$ cat src/rtl/delay_timer_arbiter.sv
// -----------------------------------------------------------------------------
// delay_timer_arbiter
//
// Shares a single delay counter between NUM_REQ requesters. A round-robin
// arbiter picks one pending requester, its delay length is captured, the
// counter runs from 0 up to len-1, and the owner receives a one-cycle done
// pulse. Requesters are typically control FSMs waiting on settle/hold times.
//
// Ports:
//   clk        system clock, rising edge
//   rst_n      synchronous active-low reset
//   req        level request per requester, held until its done pulse
//   len        packed per-requester delay lengths, slice i = [i*CNT_WIDTH +: CNT_WIDTH]
//   abort      cancels the active delay (LOAD or RUN), no done pulse
//   busy       state is not IDLE
//   grant_vld  a requester owns the counter (LOAD, RUN, DONE)
//   grant_idx  index of the current/last owner (qualified by grant_vld)
//   cnt        current count value
//   done       one-hot, one-cycle completion pulse
// -----------------------------------------------------------------------------
module delay_timer_arbiter #(
    parameter int NUM_REQ   = 4,
    parameter int CNT_WIDTH = 16,
    parameter int IDX_WIDTH = $clog2(NUM_REQ)
) (
    input  logic                           clk,
    input  logic                           rst_n,
    input  logic [NUM_REQ-1:0]             req,
    input  logic [NUM_REQ*CNT_WIDTH-1:0]   len,
    input  logic                           abort,
    output logic                           busy,
    output logic                           grant_vld,
    output logic [IDX_WIDTH-1:0]           grant_idx,
    output logic [CNT_WIDTH-1:0]           cnt,
    output logic [NUM_REQ-1:0]             done
);

    typedef enum logic [1:0] {
        IDLE = 2'd0,
        LOAD = 2'd1,
        RUN  = 2'd2,
        DONE = 2'd3
    } state_t;

    state_t                 state;
    logic [IDX_WIDTH-1:0]   last_idx;
    logic [IDX_WIDTH-1:0]   pick_idx;
    logic [IDX_WIDTH-1:0]   cand;
    logic                   pick_vld;
    logic [CNT_WIDTH-1:0]   len_q;
    logic                   terminal;
    logic [CNT_WIDTH-1:0]   len_arr [NUM_REQ];

    // Unpack the flat length bus so the owner's slice can be selected by index.
    for (genvar i = 0; i < NUM_REQ; i++) begin : g_len
        assign len_arr[i] = len[i*CNT_WIDTH +: CNT_WIDTH];
    end

    // Round-robin pick: first set request searching upward from last_idx+1,
    // wrapping; last_idx itself is examined last.
    always_comb begin
        pick_vld = 1'b0;
        pick_idx = '0;
        cand     = '0;
        for (int k = 1; k <= NUM_REQ; k++) begin
            cand = IDX_WIDTH'((int'(last_idx) + k) % NUM_REQ);
            if (!pick_vld && req[cand]) begin
                pick_vld = 1'b1;
                pick_idx = cand;
            end
        end
    end

    // len_q == 0 is treated like a length of 1 so the count never wraps.
    assign terminal = (len_q == '0) || (cnt == len_q - CNT_WIDTH'(1));

    // Status flags decode the state register directly, so they are glitch-free
    // and aligned with the registered outputs.
    assign busy      = (state != IDLE);
    assign grant_vld = (state != IDLE);

    always_ff @(posedge clk) begin
        if (!rst_n) begin
            state     <= IDLE;
            grant_idx <= '0;
            last_idx  <= IDX_WIDTH'(NUM_REQ - 1);
            cnt       <= '0;
            done      <= '0;
        end else begin
            done <= '0;
            case (state)
                IDLE: begin
                    if (pick_vld) begin
                        grant_idx <= pick_idx;
                        last_idx  <= pick_idx;
                        state     <= LOAD;
                    end
                end
                LOAD: begin
                    cnt <= '0;
                    if (abort) begin
                        state <= IDLE;
                    end else begin
                        len_q <= len_arr[grant_idx];
                        state <= RUN;
                    end
                end
                RUN: begin
                    // abort wins over the terminal transition; last_idx keeps
                    // the aborted owner so the pointer still advances past it.
                    if (abort) begin
                        cnt   <= '0;
                        state <= IDLE;
                    end else if (terminal) begin
                        done[grant_idx] <= 1'b1;
                        state           <= DONE;
                    end else begin
                        cnt <= cnt + CNT_WIDTH'(1);
                    end
                end
                DONE: begin
                    cnt   <= '0;
                    state <= IDLE;
                end
                default: begin
                    state <= IDLE;
                end
            endcase
        end
    end

endmodule

$ cat config.mk
export PLATFORM = asap7
export DESIGN_NAME = delay_timer_arbiter
export DESIGN_NICKNAME = d
export VERILOG_FILES = /design/src/rtl/delay_timer_arbiter.sv
export SDC_FILE = /design/constraint.sdc
export NUM_CORES = 1
export LEC_CHECK = 0
export ABC_CLOCK_PERIOD_IN_PS = 250
export BUFFER_PORTS_ARGS = -buffer_cell BUFx2_ASAP7_75t_R
export CORE_MARGIN = 1
export CORE_UTILIZATION = 50
export CORNER = BC
export DETAILED_ROUTE_END_ITERATION = 10
export PLACE_DENSITY = 0.79
export SLEW_MARGIN = 20
export SYNTH_ARGS = -nofsm -noshare
export SYNTH_HDL_FRONTEND = slang
export SYNTH_SLANG_ARGS = --single-unit
$ cat constraint.sdc
# times in ps, capacitances in fF
create_clock -name clk -period 250 [get_ports clk]
set_input_delay 50 -clock clk [delete_from_list [all_inputs] [get_ports clk]]
set_output_delay 50 -clock clk [all_outputs]
set_load 5 [all_outputs]
==> results of run 1 <==
-- final cells by class --
| type | count | area (um2) | share of cell area [%] |
|---|---|---|---|
| Clock buffer | 6 | 0.8019 | 1.328 |
| Clock inverter | 2 | 0.4228 | 0.7001 |
| Inverter | 82 | 3.601 | 5.963 |
| Multi-Input combinational cell | 271 | 29.64 | 49.08 |
| Sequential cell | 42 | 12.33 | 20.42 |
| Tap cell | 70 | 2.041 | 3.380 |
| Timing Repair Buffer | 145 | 11.55 | 19.12 |
-- through the flow --
| step | cells | hold WS, ps | setup TNS (ps) |
|---|---|---|---|
| after floorplan | 425 | 39.09 | -70.06 |
| after global placement | 605 | 42.46 | -131.0 |
| after detailed placement | 605 | 42.04 | -193.0 |
| after CTS | 616 | 19.30 | -87.13 |
| after global routing | 618 | 19.47 | -258.3 |
| final | 618 | 19.96 | -143.4 |
-- tightest hold or removal path, stage by stage --
cell	delay [ps]
BUFx2	11
INVx1	6
AND3x1	11
-- cell usage in the layout, fill, tap and decap left out, types with 5 or more instances in the layout --
| master | instances |
|---|---|
| AO32x1 | 16 |
| AO21x1 | 23 |
| INVx1 | 81 |
| OR4x1 | 7 |
| BUFx3 | 47 |
| DFFHQNx2 | 6 |
| AND2x2 | 10 |
| DFFHQNx1 | 36 |
| OAI21x1 | 17 |
| OA211x2 | 40 |
| NAND2x1 | 38 |
| AND5x1 | 5 |
| OA21x2 | 8 |
| XNOR2x2 | 11 |
| XOR2x2 | 6 |
| OR3x1 | 26 |
| OR2x2 | 5 |
| BUFx2 | 99 |
| AND3x1 | 16 |
| AND4x1 | 13 |
-- flip-flops by register name (all words and copies together), names as in the netlist --
signal     count
len_q         16
done           4
last_idx       2
state          2
cnt           16
grant_idx      2
-- path summary, 6_finish.rpt --
path,startpoint,endpoint,cells past startpoint,slack [ps]
max,len_q[0],cnt[9],10,-11
min,abort,state[1],3,20
max reg2reg,len_q[0],cnt[9],10,-11
min reg2reg,len_q[13],len_q[13],1,44
-- logic make-up after synthesis --
logic type	Yosys count	synth area share, %
AND/OR/NAND/NOR	141	28.56
AO/OA/AOI/OAI	112	26.48
buffers and inverters	112	13.12
flip-flops	42	25.74
XOR/XNOR	18	6.099
-- timing repair --
item / 4_1_cts / 5_1_grt
pin swaps: 3 / 4
setup buffers: 3 / 1
gates cloned: 0 / 1
setup endpoints to repair: 20 / 21
gates resized for setup: 4 / 5
-- report_power, final --
group          switching, mW  internal (mW)  total (mW)  leakage (nW)
Clock                  0.100         0.0886       0.189         0.839
Sequential            0.0627          0.321       0.384          6.95
Combinational          0.213          0.296       0.509          31.2
-- layer usage --
metal,GRT usage [%],routed length (um),vias to the layer above
M7,0,0,-
M6,0,0,0
M5,3.389,53,0
M4,4.092,125,48
M3,19.67,522,254
M2,19.83,370,2203
M1,-,-,1722
==> impl_metrics.tcl, run 1 <==
set metrics [dict create \
    yosysTopAreaCell "DFFHQNx1" \
    ys.flop_type "DFFHQNx1" \
    critPathLaunchType "flop" \
    layout.nets 618 \
    timing.final.crit_share_pct 104.4 \
    gp_congestion 0.5756 \
    dieArea_um2 138.2 \
    num_vias 4227 \
    netlist_area_um2 47.58 \
    hold_violations 0 \
    status "finished, violations left" \
    synth_top_area_share_pct 25.74 \
    failed_checks "setup timing" \
    cpLargestDelayFamily "simple AND/OR/NAND/NOR gates" \
    ys_seq_area_share_pct 25.74 \
    hold_buffers 0 \
    row_count 35 \
    drive_gt1_share_pct 45.99 \
    grt_max_degree 41 \
    grt_pass1_wl_um 1772 \
    peakVddDrop_mv 5.409 \
    worst-path-buf-inv 2 \
    path_max_fanout 8 \
    diodes 0 \
    power_mw 1.081 \
    crit_required_ps 283 \
    finalInstanceArea_um2 60.39 \
    synth_area_leaders "DFFHQNx1 26%, OA211x2 9.8%, INVx1 7.5%" \
    synth_common_cells "82 x INVx1, 42 x DFFHQNx1, 40 x OA211x2, 38 x NAND2x1, 26 x OR3x1" \
    cts_root_buf "BUFx2" \
    dieWidth_um 11.75 \
    grt_usage_pct 9.632 \
    crit_slowest_cell "DFFHQNx1" \
    cts_tree "built" \
    clk_pin_slew_ps 36 \
    synth_seq_cells 42 \
    relSlewSlack_pct 74.97 \
    setup_viol 16 \
    fmax_ghz 3.830 \
    initial_core_util_pct 51.79 \
    dp_hpwl_um 862.6 \
    max_slew.worst_pin.slew_ps 80.10 \
    area_delta_synth_final_pct 26.94 \
    via_per_inst 6.840 \
    synth.most_common_cell "INVx1" \
    ys_async_sr_fraction_pct 0 \
    grt-ovfl-total 0 \
    avgSynthCellArea_um2 0.1119 \
    clock_path_buffers 2 \
    wl_um 1072 \
    drt_iter0_markers 128 \
    drv_cap 0 \
    wl_per_cell_um 1.735 \
    fin_skew_ps 5.714 \
    rsz0062_at_grt "yes" \
    cp-end-kind "flop" \
    grt_pass1_vias 4065 \
    worst_slack_ps -11.11 \
    critPathArrivalTime_ps 294 \
    crit_chain "BUFx3 > AND5x2 > XNOR2x2 > AND3x1 > AND2x2 > AND5x1 > AO31x2 > BUFx6f > AO21x1 > AO32x1" \
    detail-route-antenna-nets 0 \
    dr.pass1.iters 4 \
    crit_type "reg -> reg" \
    io_pins 95 \
    num-fill-cells 528 \
    placed_area_um2 58.42 \
    final_core_util_pct 65.75 \
    cts-htree-levels 2 \
    clock_latency_ps 44 \
    hold_class "in -> reg" \
    drcViolationCount 0 \
    cts_num_sinks 42 \
    cts_buffers 5 \
    min_period_ps 261.1 \
    slew_violations 0 \
    syn-instance-count 425 \
    core_um2 91.85 \
    io_buffers 94 \
    pre_cts_slack_ps -12.80 \
    cpPeakStageDelay_ps 50 \
    dieHeight_um 11.75 \
    p_per_area_nw_per_um2 17910 \
    synth_cell_types 35 \
    synth_nets 496 \
    leakage_nw 39.02 \
    ys_warn_count 1 \
]
(Power assumes the default switching activity.)
==> run 2: changes to the inputs <==
==> constraint.sdc (replaced) <==
# times in ps, capacitances in fF
create_clock -name clk -period 250 [get_ports clk]
set_input_delay 50 -clock clk [delete_from_list [all_inputs] [get_ports clk]]
set_output_delay 50 -clock clk [all_outputs]
set_load 0.5 [all_outputs]
==> impl_metrics.tcl, run 2 (synthesized netlist as in run 1, its figures left out) <==
set metrics [dict create \
    status "finished, violations left" \
    failed_checks "setup timing" \
    drt_iter0_markers 88 \
    cts_num_sinks 42 \
    layout.nets 616 \
    cts-htree-levels 2 \
    cts_buffers 5 \
    drive_gt1_share_pct 45.24 \
    core_um2 91.85 \
    drcViolationCount 0 \
    grt_pass1_wl_um 1712 \
    finalInstanceArea_um2 60.07 \
    drv_cap 0 \
    diodes 0 \
    peakVddDrop_mv 4.829 \
    grt_usage_pct 9.278 \
    wl_per_cell_um 1.705 \
    hold_slack_ps 19.97 \
    initial_core_util_pct 51.79 \
    cts_root_buf "BUFx2" \
    dp_hpwl_um 839 \
    detail-route-antenna-nets 0 \
    row_count 35 \
    dieArea_um2 138.2 \
    max_slew.worst_pin.slew_ps 120.8 \
    pre_cts_slack_ps -13.49 \
    grt_pass1_vias 4025 \
    critPathArrivalTime_ps 293 \
    clock_latency_ps 44 \
    rsz0062_at_grt "yes" \
    hold_violations 0 \
    num_vias 4216 \
    wl_um 1050 \
    placed_area_um2 58.64 \
    slew_violations 0 \
    min_period_ps 259.9 \
    area_delta_synth_final_pct 26.26 \
    setup_viol 20 \
    fmax_ghz 3.847 \
    hold_class "in -> reg" \
    critPathLaunchType "flop" \
    dieHeight_um 11.75 \
    clock_path_buffers 2 \
    via_per_inst 6.844 \
    crit_required_ps 283 \
    num-fill-cells 509 \
    clk_pin_slew_ps 35 \
    io_pins 95 \
    path_max_fanout 9 \
    layout_commonest_cell "BUFx2" \
    p_per_area_nw_per_um2 17750 \
    top_regs "cnt (16), len_q (16), done (4)" \
    fin_skew_ps 4.797 \
    io_buffers 94 \
    dr.pass1.iters 4 \
    gp_congestion 0.5694 \
    dieWidth_um 11.75 \
    crit_type "reg -> reg" \
    cp-end-kind "flop" \
    relSlewSlack_pct 62.26 \
    leakage_nw 38.84 \
    tns_ps -119.6 \
    final_cell_mix "99 x BUFx2, 82 x INVx1, 45 x BUFx3, 40 x OA211x2, 38 x NAND2x1" \
    grt_max_degree 65 \
    hold_buffers 0 \
    timing.final.crit_share_pct 104.0 \
    cts_tree "built" \
    worst_slack_ps -9.947 \
    grt-ovfl-total 0 \
    power_mw 1.066 \
]
## run 2: what timing repair did
| action | CTS | global route |
|---|---|---|
| gates resized for setup | 4 | 1 |
| setup buffers | 1 | 0 |
| pin swaps | 2 | 1 |
| setup endpoints to repair | 21 | 21 |
## run 2: critical path, cell delays in order (launching register included)
cell and delay [ps]:
DFFHQNx2 55, AND4x2 39, NAND2x1 15, AND3x1 15
OR4x1 24, AND5x1 20, AO31x2 21, BUFx6f 17
OR5x1 30, AOI21x1 9
## run 2: layout make-up
class	instances	area, um2	share of cell area (%)
timing repair buffer	143	11.37	18.93
clock buffer	6	0.8019	1.335
tap	70	2.041	3.398
multi-input combinational	271	29.52	49.15
inverter	82	3.587	5.971
clock inverter	2	0.4228	0.7039
sequential	42	12.32	20.51
## run 2: worst paths after layout
kind              from  slack (ps)  depth (start not counted)        end
min reg2reg  len_q[13]          44                          1  len_q[13]
min              abort          20                          3   state[1]
max reg2reg   len_q[4]         -10                          9     cnt[2]
max           len_q[4]         -10                          9     cnt[2]
## run 2: metrics by stage
step	util [%]	instances
2_1_floorplan	-	425
3_3_place_gp	63.84	607
3_5_place_dp	63.84	607
4_1_cts	65.38	616
5_1_grt	65.40	616
6_report	65.40	616
## run 2: power breakdown
group | switching, mW | internal, mW | total [mW]
logic | 0.207 | 0.288 | 0.496
clock network | 0.101 | 0.0885 | 0.190
registers | 0.0598 | 0.321 | 0.381
## run 2: routing by layer
layer	up-vias	wire length (um)	track usage (%)
M7	-	0	0
M1	1718	-	-
M3	247	500	18.79
M4	57	102	3.771
M6	0	0	0
M2	2194	390	19.16
M5	0	57	3.570
